### config.mk
export PLATFORM = ihp-sg13g2
export DESIGN_NAME = elevator_game_ctrl
export DESIGN_NICKNAME = d
export VERILOG_FILES = /design/src/rtl/elevator_game_ctrl.sv
export SDC_FILE = /design/constraint.sdc
export NUM_CORES = 1
export LEC_CHECK = 0
export BUFFER_PORTS_ARGS = -buffer_cell sg13g2_buf_2
export CAP_MARGIN = 20
export CORE_ASPECT_RATIO = 1.25
export CORE_MARGIN = 25
export CORE_UTILIZATION = 37
export CTS_BUF_LIST = sg13g2_buf_2
export DETAILED_ROUTE_END_ITERATION = 8
export PLACE_DENSITY = 0.61
export SKIP_LAST_GASP = 1
export SYNTH_ARGS = -nofsm -noshare
export SYNTH_HDL_FRONTEND = slang
export SYNTH_SLANG_ARGS = --single-unit
### constraint.sdc
create_clock -name clk -period 4.1 [get_ports clk]
set_input_delay 0.615 -clock clk [delete_from_list [all_inputs] [get_ports clk]]
set_output_delay 0.615 -clock clk [all_outputs]
set_load 0.01 [all_outputs]
### src/rtl/elevator_game_ctrl.sv
// Game-phase sequencer for the three-platform elevator scroller: tick divider, jump/land/death
// sequencing and score. Optional pause feature enabled by defining ELEVATOR_PAUSE_EN.
module elevator_game_ctrl #(
    parameter int unsigned TICK_DIV   = 4,
    parameter int unsigned JUMP_STEPS = 2,
    parameter int unsigned LAND_TOL   = 1
) (
    input  logic       clk,
    input  logic       reset,
    input  logic       start,
    input  logic       jump,
    input  logic       left,
    input  logic       right,
    input  logic       pause,
    input  logic [3:0] E1_Y,
    input  logic [3:0] E2_Y,
    input  logic [3:0] E3_Y,
    output logic [1:0] state,
    output logic [1:0] elev_state,
    output logic [1:0] player_lane,
    output logic [3:0] player_y,
    output logic [7:0] score
);

    localparam int unsigned   TW        = (TICK_DIV > 1) ? $clog2(TICK_DIV) : 1;
    localparam int unsigned   JW        = $clog2(JUMP_STEPS + 1);
    localparam logic [TW-1:0] TICK_LAST = TW'(TICK_DIV - 1);
    localparam logic [JW-1:0] JUMP_INIT = JW'(JUMP_STEPS);
    localparam logic [3:0]    TOL       = 4'(LAND_TOL);

    typedef enum logic [1:0] {
        StStop = 2'b00,
        StMove = 2'b01,
        StElev = 2'b10,
        StDie  = 2'b11
    } state_t;

    state_t        r_state;
    logic [1:0]    r_lane;
    logic [3:0]    r_player_y;
    logic [7:0]    r_score;
    logic [TW-1:0] r_tick;
    logic [JW-1:0] r_jcnt;
    logic          r_start_d, r_jump_d, r_left_d, r_right_d;

    logic          w_active, w_paused, w_step;
    logic          w_start_e, w_jump_e, w_left_e, w_right_e;
    logic          w_in_elev, w_land_ok;
    logic [JW-1:0] w_jcnt_eff;
    logic [3:0]    w_lane_y, w_lane_y_inc, w_dist;
    logic [7:0]    w_score_inc;

    assign w_active = (r_state == StMove) || (r_state == StElev);

`ifdef ELEVATOR_PAUSE_EN
    logic r_pause_d, r_paused;

    always_ff @(posedge clk or posedge reset) begin
        if (reset) begin
            r_pause_d <= 1'b0;
            r_paused  <= 1'b0;
        end else begin
            r_pause_d <= pause;
            // Leaving the active phases always clears the flag.
            if (!w_active)               r_paused <= 1'b0;
            else if (pause && !r_pause_d) r_paused <= ~r_paused;
        end
    end

    assign w_paused = r_paused && w_active;
`else
    logic w_unused_pause;
    assign w_unused_pause = pause;
    assign w_paused       = 1'b0;
`endif

    assign w_start_e = start & ~r_start_d & ~w_paused;
    assign w_jump_e  = jump  & ~r_jump_d  & ~w_paused;
    assign w_left_e  = left  & ~r_left_d  & ~w_paused;
    assign w_right_e = right & ~r_right_d & ~w_paused;

    assign w_step     = w_active && !w_paused && (r_tick == TICK_LAST);
    assign elev_state = w_step ? r_state : StStop;

    always_comb begin
        w_lane_y = E3_Y;
        case (r_lane)
            2'd0:    w_lane_y = E1_Y;
            2'd1:    w_lane_y = E2_Y;
            default: w_lane_y = E3_Y;
        endcase
    end

    assign w_lane_y_inc = (w_lane_y == 4'd11) ? 4'd0 : w_lane_y + 4'd1;
    assign w_dist       = (w_lane_y >= r_player_y) ? w_lane_y - r_player_y
                                                   : r_player_y - w_lane_y;
    assign w_land_ok    = (w_dist <= TOL);
    assign w_score_inc  = (r_score == 8'hFF) ? r_score : r_score + 8'd1;

    // A jump edge on a step cycle turns that step into the first Elevation step.
    assign w_in_elev  = (r_state == StElev) || ((r_state == StMove) && w_jump_e);
    assign w_jcnt_eff = (r_state == StMove) ? JUMP_INIT : r_jcnt;

    always_ff @(posedge clk or posedge reset) begin
        if (reset) begin
            r_state    <= StStop;
            r_lane     <= 2'd0;
            r_player_y <= 4'd0;
            r_score    <= 8'd0;
            r_tick     <= '0;
            r_jcnt     <= '0;
            r_start_d  <= 1'b0;
            r_jump_d   <= 1'b0;
            r_left_d   <= 1'b0;
            r_right_d  <= 1'b0;
        end else begin
            r_start_d <= start;
            r_jump_d  <= jump;
            r_left_d  <= left;
            r_right_d <= right;

            if (w_active && !w_paused) r_tick <= w_step ? '0 : r_tick + TW'(1);

            case (r_state)
                StStop, StDie: begin
                    if (w_start_e) begin
                        r_state    <= StMove;
                        r_lane     <= 2'd0;
                        r_player_y <= E1_Y;
                        r_score    <= 8'd0;
                        r_tick     <= '0;
                        r_jcnt     <= '0;
                    end
                end
                default: begin
                    if (r_state == StElev && (w_left_e ^ w_right_e)) begin
                        if (w_left_e && r_lane != 2'd0)  r_lane <= r_lane - 2'd1;
                        if (w_right_e && r_lane != 2'd2) r_lane <= r_lane + 2'd1;
                    end
                    if (w_step) begin
                        if (w_in_elev) begin
                            r_jcnt <= w_jcnt_eff - JW'(1);
                            if (w_jcnt_eff == JW'(1)) begin
                                if (w_land_ok) begin
                                    r_state    <= StMove;
                                    r_player_y <= w_lane_y_inc;
                                    r_score    <= w_score_inc;
                                end else begin
                                    r_state <= StDie;
                                end
                            end else begin
                                r_state <= StElev;
                                r_score <= w_score_inc;
                            end
                        end else if (w_lane_y == 4'd11) begin
                            r_state <= StDie;
                        end else begin
                            r_player_y <= w_lane_y_inc;
                            r_score    <= w_score_inc;
                        end
                    end else if (r_state == StMove && w_jump_e) begin
                        r_state <= StElev;
                        r_jcnt  <= JUMP_INIT;
                    end
                end
            endcase
        end
    end

    assign state       = r_state;
    assign player_lane = r_lane;
    assign player_y    = r_player_y;
    assign score       = r_score;

endmodule

==> results by group, run 1 <==
Die
  – Initial Utilization: 38.5%
  – Std-Cell Core Area: 9140 µm²
  – Die W: 137 µm
  – Die footprint: 21,800 µm²
  – Tap Cells: 0
  – Die Y: 159 µm
  – Num rows: 28
  – Top Ports: 37

Setup path
  – Critical path data required time: 4.18 ns
  – Critical path's slowest cell: a221oi_1
  – Max FO, Critical Path: 8
  – Worst Path Arrival: 2.63 ns
  – Reg2Reg Launch Point: player_lane[0]
  – Critical Path Most Common Cell: o21ai_1
  – Crit Path Category: in -> reg
  – R2R depth: 10
  – Startpoint type of the worst setup path: primary input
  – Crit path largest cell delay: 0.51 ns
  – FF-to-FF End: score[1]
  – Crit. Startpoint: E1_Y[1]
  – FF-to-FF setup slack: 1.65 ns
  – CP Capture Type: register
  – Crit path cell chain: buf_2 -> mux2_1 -> o21ai_1 -> buf_1 -> a21o_1 -> o21ai_1 -> a221oi_1 -> nand4_1 -> a221oi_1 -> a21o_1 -> o21ai_1
  – Worst setup path end: score[1]

Final layout
  – Fraction of layout cells with a size suffix above 1: 13.6%
  – Layout filler cell count: 612
  – Ant. Diodes: 0
  – Commonest non-fill, non-tap cell in the layout: buf_2
  – P&R area growth vs syn: 8.15%
  – Commonest cells after routing, fill and taps aside: 40 x buf_2, 38 x o21ai_1, 24 x dfrbpq_1
  – Nets@finish: 323

STA
  – Worst-Margin Slew: 0.569 ns
  – Max-fanout violation count: 0
  – Min Hold Slack: 0.321 ns
  – # setup viols final: 0
  – Hold Vio Cnt, Final: 0
  – RSZ-0062 raised after global routing: no
  – Setup TNS: 0 ns
  – Final Cycle Share: 62.2%
  – Slew Viols, Final: 0
  – Min cycle time layout: 2.55 ns
  – Clock skew: 0.00567 ns
  – Slew margin rel.: 77.3%
  – Fmax: 392 MHz

Route
  – DRC Markers: 0
  – Metal2 WL: 4230 µm
  – Wire per inst: 23.8 µm
  – Routed wl Metal4: 43 µm
  – WL final: 7180 µm
  – Metal3 Wirelength: 2900 µm
  – TritonRoute pass-1 iters: 4
  – Vias: 1,848
  – Post-DR vias/cell: 6.12
  – Routed Antenna Nets: 0
  – DR iter-0 viols: 107

Status
  – Run status: completed

Power and ir drop
  – Peak supply drop: 2.26 mV
  – Power Dens Cells: 303 nW/µm²
  – Lkg Pwr: 344 nW
  – Pwr Total: 1.15 mW

Synth
  – Distinct cell type count after synthesis: 30
  – Synth Cell Area: 3520 µm²
  – Synth top area cells: dfrbpq_1 33%, o21ai_1 9.8%, mux2_1 5.2%
  – Sequential element share of the synthesized area: 33.4%
  – Yosys reg bits: 24
  – Yosys warns: 1
  – Area leader, netlist: dfrbpq_1
  – Mapped Nets: 281
  – Synth Instances: 262
  – Syn Area/Cell: 13.4 µm²
  – Synth top area share: 33.4%

Clock network
  – Clock transition at path regs: 0.07 ns
  – Cts bufs inserted: 5
  – Post_cts resized: 0
  – Clk root buf: buf_2
  – Post-CTS Hold Buffers: 0
  – Clock buffer depth: 2
  – Worst skew pair latency: 0.20 ns
  – Clock H-tree levels: 2
  – Setup Fix Bufs, Post-CTS: 0
  – CTS sink cnt: 24
  – CTS tree: built

GRT
  – Initial antenna violation count: 0
  – GR Overflow Total: 0
  – Pin count of the biggest net entering global routing: 9
  – Global-route wire length before repair: 11,500 µm
  – Vias in the first global route: 1,886
  – Tot GR Track Use: 4.46%

Place
  – Port-buffer cells: 35
  – RePlAce Congestion: 0.470
  – Dpl hpwl: 5870 µm

Flow run
  – Max-Cap Viols: 0

Worst hold path
  – Hold Crit Class: reg -> reg
final cells by class:
type / count / area, µm² / share of cell area, %
flip-flops and latches: 24 / 1180 / 30.9
clock buffers: 5 / 45.4 / 1.19
repair buffers: 51 / 434 / 11.4
inverters: 15 / 81.6 / 2.15
multi-input cells: 207 / 2070 / 54.3
where the power goes:
part	total, mW	switching [mW]	internal (mW)
combinational	0.622	0.366	0.256
clock	0.0704	0.0457	0.0244
sequential	0.461	0.0465	0.414
per-layer routing:
layer,up-vias,share of wire (%),track usage [%]
Metal1,1009,-,-
Metal2,829,59,12.1
Metal3,10,40,6.39
Metal4,0,0.60,0
Metal5,-,0,0
synth_stat cells (all sizes together):
cell	n
and3	2
nor4	2
and4	2
xnor2	5
mux2	10
a21o	11
nand4	5
and2	7
xor2	3
inv	15
or4	1
dfrbpq	24
nand2b	15
a221oi	2
buf	16
a21oi	18
a22oi	6
nand2	22
or2	5
o21ai	38
nor2b	10
nand3	13
nor2	19
nand3b	7
nor3	4
flip-flops by register name, summed over array words and instances (netlist names):
| register | flops |
|---|---|
| state | 2 |
| r_jcnt | 2 |
| r_tick | 2 |
| r_jump_d | 1 |
| player_y | 4 |
| r_start_d | 1 |
| player_lane | 2 |
| r_left_d | 1 |
| score | 8 |
| r_right_d | 1 |
worst max-delay path, delay by kind of cell:
kind / cells / cell delay, ns
mux: 1 / 0.11
simple gates: 1 / 0.14
buf+inv: 2 / 0.27
compound gates: 7 / 1.50
logic make-up after synthesis:
kind of cell | Yosys count | synth area share (%)
flops | 24 | 33.4
buf+inv | 31 | 7.79
mux | 10 | 5.16
simple gates | 114 | 29.1
compound gates | 75 | 21.3
xor+xnor | 8 | 3.30
how the worst min path moves through the flow:
stage	startpoint	end	slack (ns)	cells after the start
floorplan	r_tick[1]	r_tick[1]	0.28	1
CTS	r_tick[1]	r_tick[1]	0.33	1
global placement	r_jcnt[1]	r_jcnt[1]	0.30	2
finish	r_jcnt[1]	r_jcnt[1]	0.32	2
global route	r_jcnt[1]	r_jcnt[1]	0.36	2
detailed placement	r_tick[1]	r_tick[1]	0.30	1
per-stage QoR:
step	instances	util (%)	area [µm²]	worst slack, ns
after floorplan	262	-	3520	2.13
after global placement	297	41.1	3760	1.35
after detailed placement	297	41.1	3760	1.36
after CTS	302	41.6	3800	1.58
after global routing	302	41.6	3800	1.40
final	302	41.6	3800	1.55
(Power assumes the default switching activity.)
==> run 2, diff against run 1 <==
- ABC_AREA: unset -> 1
- PLACE_DENSITY: 0.61 -> 0.65
- clock period: 4.1 -> 2.2 ns (I/O delays scaled with it)
==> results by group, run 2 <==
Route
  – Routed wl Metal4: 34 µm
  – DR iter-0 viols: 77
  – WL final: 5730 µm
  – Post-DR vias/cell: 5.32
  – TritonRoute pass-1 iters: 4
  – Wire per inst: 19.8 µm
  – Vias: 1,538
  – Metal2 WL: 3300 µm
  – Routed Antenna Nets: 0
  – DRC Markers: 0
  – Metal3 Wirelength: 2400 µm

Place
  – Port-buffer cells: 35
  – RePlAce Congestion: 0.479
  – Worst slack at placement: 0.351 ns
  – Dpl hpwl: 4800 µm

STA
  – Clock skew: 0.0112 ns
  – Slew margin rel.: 88.9%
  – Final worst-path setup slack: 0.345 ns
  – Worst-Margin Slew: 0.279 ns
  – RSZ-0062 raised after global routing: no
  – Hold Vio Cnt, Final: 0
  – Fmax: 539 MHz
  – Slew Viols, Final: 0
  – Final Cycle Share: 84.3%
  – Setup TNS: 0 ns
  – Max-fanout violation count: 0
  – Min cycle time layout: 1.85 ns
  – # setup viols final: 0
  – Min Hold Slack: 0.217 ns

Worst hold path
  – Hold Crit Class: in -> reg

Synth
  – Synth Flop Type: dfrbpq_1
  – Mux share of post-synthesis cell area: 0%
  – Distinct cell type count after synthesis: 22
  – Synth cell count leaders: 64 x nand2_1, 33 x inv_1, 24 x dfrbpq_1, 24 x nor2_1, 20 x nand3_1
  – Main combinational cell family by area after synthesis: simple AND/OR/NAND/NOR gates
  – Synth top area cells: dfrbpq_1 40%, nand2_1 16%, nand3_1 6.1%
  – Area leader, netlist: dfrbpq_1
  – Syn Area/Cell: 12.2 µm²
  – Synth Cell Area: 2970 µm²
  – Compound-Gate Fraction of Synth Area: 10.1%
  – Synth top area share: 39.6%
  – Mapped Nets: 263
  – Yosys warns: 1
  – Leading cell type by number of instances after synthesis: nand2_1
  – XOR/XNOR share of the synthesized area: 1.47%
  – Yosys reg bits: 24
  – Synth Instances: 244
  – Simple-Gate Fraction of Synth Area: 40.7%
  – Sequential element share of the synthesized area: 39.6%

Clock network
  – Cts bufs inserted: 5
  – Clock buffer depth: 2
  – CTS tree: built
  – Post_cts resized: 0
  – Post-CTS Hold Buffers: 0
  – Setup Fix Bufs, Post-CTS: 0
  – Worst skew pair latency: 0.21 ns
  – Clock transition at path regs: 0.06 ns
  – Clk root buf: buf_2
  – Clock H-tree levels: 2
  – CTS sink cnt: 24

Setup path
  – Critical path data required time: 2.29 ns
  – Crit path largest cell delay: 0.32 ns
  – CP Capture Type: register
  – Crit Path Category: reg -> reg
  – CP delay by family, top: simple AND/OR/NAND/NOR gates
  – Crit path cell chain: nor2_2 -> nand2_2 -> nand3_1 -> nand2_2 -> nand2_2 -> nand2_2 -> nand2_1 -> nand2_1 -> nand2_1 -> nand2_1 -> nand2_2 -> nand2_2 -> nand3_1 -> nand2_2 -> nand2_1 -> nand2_1
  – Critical path's slowest cell: dfrbpq_1
  – Worst Path Arrival: 1.94 ns
  – Startpoint type of the worst setup path: register
  – Max FO, Critical Path: 8
  – Critical Path Most Common Cell: nand2_2
  – WP buf/inv: 0

Die
  – Die Y: 150 µm
  – Std-Cell Core Area: 7780 µm²
  – Num rows: 26
  – Initial Utilization: 38.1%
  – Top Ports: 37
  – Die footprint: 19,500 µm²
  – Tap Cells: 0
  – Die W: 130 µm

GRT
  – Pin count of the biggest net entering global routing: 9
  – Vias in the first global route: 1,614
  – Initial antenna violation count: 0
  – Tot GR Track Use: 4.21%
  – GR Overflow Total: 0
  – Global-route wire length before repair: 9350 µm

Final layout
  – Nets@finish: 310
  – Ant. Diodes: 0
  – P&R area growth vs syn: 12.9%
  – Commonest non-fill, non-tap cell in the layout: nand2_1
  – Largest register FFs: 8
  – Commonest cells after routing, fill and taps aside: 64 x nand2_1, 40 x buf_2, 33 x inv_1
  – Fraction of layout cells with a size suffix above 1: 21.5%

Power and ir drop
  – Power Dens Cells: 594 nW/µm²
  – Lkg Pwr: 285 nW
  – Pwr Total: 1.99 mW
  – Peak supply drop: 6.03 mV

Status
  – Run status: completed

Flow run
  – Max-Cap Viols: 0
## run 2: cell count changes in the layout (fill, tap and decap cells not counted), sizes merged, moves of 7 or more
cell    delta
nand2     +55
inv       +22
nor2       +8
o21ai     -24
nand2b     -9
nand3b     -7
buf        -9
mux2      -10
and2       -7
nand3      +7
a21o      -11
nor3       +7
## run 2: cell families after synthesis
family                    after synthesis
AOI/OAI and AO/OA                      31
buffers and inverters                  39
DFF                                    24
and+or+nand+nor                       147
xor gates and xnor gates                3
## run 2: area by class of cell
type	instances	area (µm²)
fill	521	4430
sequential	24	1180
clock buffer	5	45.4
timing repair buffer	42	368
inverter	37	209
multi-input combinational	181	1550
## run 2: metrics by stage
| stage | cell area (µm²) | utilization, % | std cells |
|---|---|---|---|
| after floorplan | 2970 | - | 244 |
| after global placement | 3300 | 42.4 | 284 |
| after detailed placement | 3300 | 42.4 | 284 |
| after CTS | 3350 | 43.0 | 289 |
| after global routing | 3350 | 43.0 | 289 |
| final | 3350 | 43.0 | 289 |
## run 2: power breakdown
group / switching [mW] / internal [mW] / total [mW]
Clock: 0.0912 / 0.0457 / 0.137
Combinational: 0.632 / 0.360 / 0.992
Sequential: 0.0847 / 0.776 / 0.861
Total: 0.808 / 1.18 / 1.99
## run 2: final timing paths
kind                             end           start  cells after the start  slack (ns)
max                         score[7]  player_lane[1]                     16        0.35
min                        r_right_d           right                      1        0.22
max reg2reg                 score[7]  player_lane[1]                     16        0.35
min reg2reg                r_tick[1]       r_tick[1]                      2        0.31
max in group asynchronous  r_jcnt[1]           reset                      3        1.46
min in group asynchronous   score[2]           reset                      2        0.45
## run 2: layer usage
layer   share of wire [%]  vias up  global-route usage (%)
Metal1                  -      885                       -
Metal2                 58      643                    11.1
Metal3                 42       10                    6.38
Metal4               0.59        0                       0
Metal5                  0        -                       0
==> run 3, diff against run 2 <==
- PLACE_DENSITY: 0.65 -> 0.62
- clock period: 2.2 -> 1.8 ns (I/O delays scaled with it)
==> results by group, run 3 (synthesis gave the netlist of run 2 again) <==
Route
  – Wire per inst: 20.6 µm
  – Post-DR vias/cell: 5.40
  – Vias: 1,565
  – DR iter-0 viols: 97
  – WL final: 5990 µm
  – TritonRoute pass-1 iters: 4
  – DRC Markers: 0
  – Routed Antenna Nets: 0

Setup path
  – Crit path largest cell delay: 0.24 ns
  – Critical path data required time: 1.89 ns
  – CP Capture Type: register
  – Max FO, Critical Path: 8
  – Startpoint type of the worst setup path: register
  – R2R depth: 18
  – Crit path cell chain: nor2_2 -> nand2_1 -> nand3_1 -> inv_2 -> nand2_2 -> nand2_2 -> inv_2 -> nand2_2 -> nand2_1 -> nand2_1 -> nand2_1 -> nand2_1 -> nand2_2 -> nand2_2 -> nand3_1 -> buf_1 -> nand3_1 -> nand2_1
  – Critical path's slowest cell: dfrbpq_2
  – FF-to-FF End: score[7]
  – Worst Path Arrival: 1.70 ns
  – Reg2Reg Launch Point: player_lane[1]
  – Crit Path Category: reg -> reg
  – FF-to-FF setup slack: 0.19 ns
  – Critical Path Most Common Cell: nand2_1
  – Crit. Startpoint: player_lane[1]

Final layout
  – Ant. Diodes: 0
  – Core Util, Final: 43.2%
  – Commonest cells after routing, fill and taps aside: 64 x nand2_1, 41 x buf_2, 33 x inv_1
  – Commonest non-fill, non-tap cell in the layout: nand2_1
  – Largest register FFs: 8
  – Post-route non-filler standard cell count: 290
  – Layout filler cell count: 526
  – Finished Cell Area: 3360 µm²
  – P&R area growth vs syn: 13.3%
  – Fraction of layout cells with a size suffix above 1: 22.4%
  – Nets@finish: 311

GRT
  – Global-route wire length before repair: 9390 µm
  – Tot GR Track Use: 4.23%
  – Pin count of the biggest net entering global routing: 9
  – Initial antenna violation count: 0
  – Vias in the first global route: 1,612
  – GR Overflow Total: 0

Die
  – Initial Utilization: 38.1%
  – Die footprint: 19,500 µm²
  – Num rows: 26
  – Top Ports: 37
  – Tap Cells: 0
  – Die W: 130 µm
  – Std-Cell Core Area: 7780 µm²
  – Die Y: 150 µm

STA
  – Final Cycle Share: 89.7%
  – # setup viols final: 0
  – Worst-Margin Slew: 0.284 ns
  – Setup TNS: 0 ns
  – Slew Viols, Final: 0
  – Min Hold Slack: 0.151 ns
  – Hold Vio Cnt, Final: 0
  – Fmax: 619 MHz
  – Min cycle time layout: 1.61 ns
  – Clock skew: 0.00658 ns
  – RSZ-0062 raised after global routing: no
  – Slew margin rel.: 88.7%
  – Max-fanout violation count: 0

Clock network
  – CTS sink cnt: 24
  – Clock buffer depth: 2
  – Worst skew pair latency: 0.21 ns
  – Cts bufs inserted: 5
  – Clk root buf: buf_2
  – CTS tree: built
  – Clock H-tree levels: 2
  – Post-CTS Hold Buffers: 0
  – Clock transition at path regs: 0.07 ns
  – Setup Fix Bufs, Post-CTS: 0

Power and ir drop
  – Reg power frac: 42.9%
  – Sw frac: 40.8%
  – Gate power share: 50.1%
  – Clock power share: 7.1%
  – Peak supply drop: 6.30 mV
  – Power Dens Cells: 731 nW/µm²
  – Lkg Pwr: 284 nW
  – Switch Pwr: 1.00 mW
  – Int Pwr: 1.45 mW

Worst hold path
  – Hold path endpoint: r_start_d
  – Hold path start: start
  – Hold Crit Class: in -> reg
  – Hold path cells: 1

Flow run
  – Max-Cap Viols: 0

Place
  – Dpl hpwl: 4890 µm
  – Post-place instance area: 3310 µm²
  – Placed Instances: 285
  – RePlAce Congestion: 0.485
  – Port-buffer cells: 35

Status
  – Run status: completed
==> run 3: stage by stage <==
stage	power, mW	setup slack (ns)
finish	2.46	0.185
global route	2.67	0.00117
CTS	2.48	0.110
detailed placement	2.30	0.140
global placement	2.29	0.161
floorplan	1.95	0.355
==> run 3: what timing repair did <==
action / 4_1_cts / 5_1_grt
gates resized for setup: 0 / 2
setup endpoints to repair: 0 / 8
endpoints found under the hold margin: 0 / 0
==> run 3: layout make-up <==
type	count	area [µm²]	area share (%)
clock buffers	5	45.4	1.35
multi-input cells	181	1550	46.1
flip-flops and latches	24	1180	35.1
repair buffers	43	377	11.2
inverters	37	209	6.21
==> run 3: how the worst max path moves through the flow <==
stage / slack (ns) / depth (start not counted) / end
2_1_floorplan: 0.35 / 17 / score[0]
3_5_place_dp: 0.14 / 15 / score[7]
6_report: 0.19 / 18 / score[7]
3_3_place_gp: 0.16 / 18 / score[7]
5_1_grt: 0.001 / 18 / score[5]
4_1_cts: 0.11 / 17 / score[7]
==> run 3: routing by layer <==
layer   global-route usage [%]  vias to the layer above  wire (µm)
Metal5                       0                        -          0
Metal2                    11.7                      663       3480
Metal4                       0                        0        134
Metal3                    6.00                       16       2370
Metal1                       -                      886          -
==> run 3: worst max-delay path: cells and delay by family (launching register included) <==
kind	cells	cell delay, ns
flops	1	0.24
simple gates	15	1.00
buf+inv	3	0.27
==> run 3: power by group through the flow <==
| stage | logic, mW | registers, mW | clock network [mW] |
|---|---|---|---|
| after global placement | 1.22 | 1.06 | 0 |
| final | 1.23 | 1.05 | 0.174 |
| after global routing | 1.40 | 1.08 | 0.200 |
| after floorplan | 0.879 | 1.07 | 0 |
| after detailed placement | 1.23 | 1.07 | 0 |
| after CTS | 1.24 | 1.05 | 0.182 |
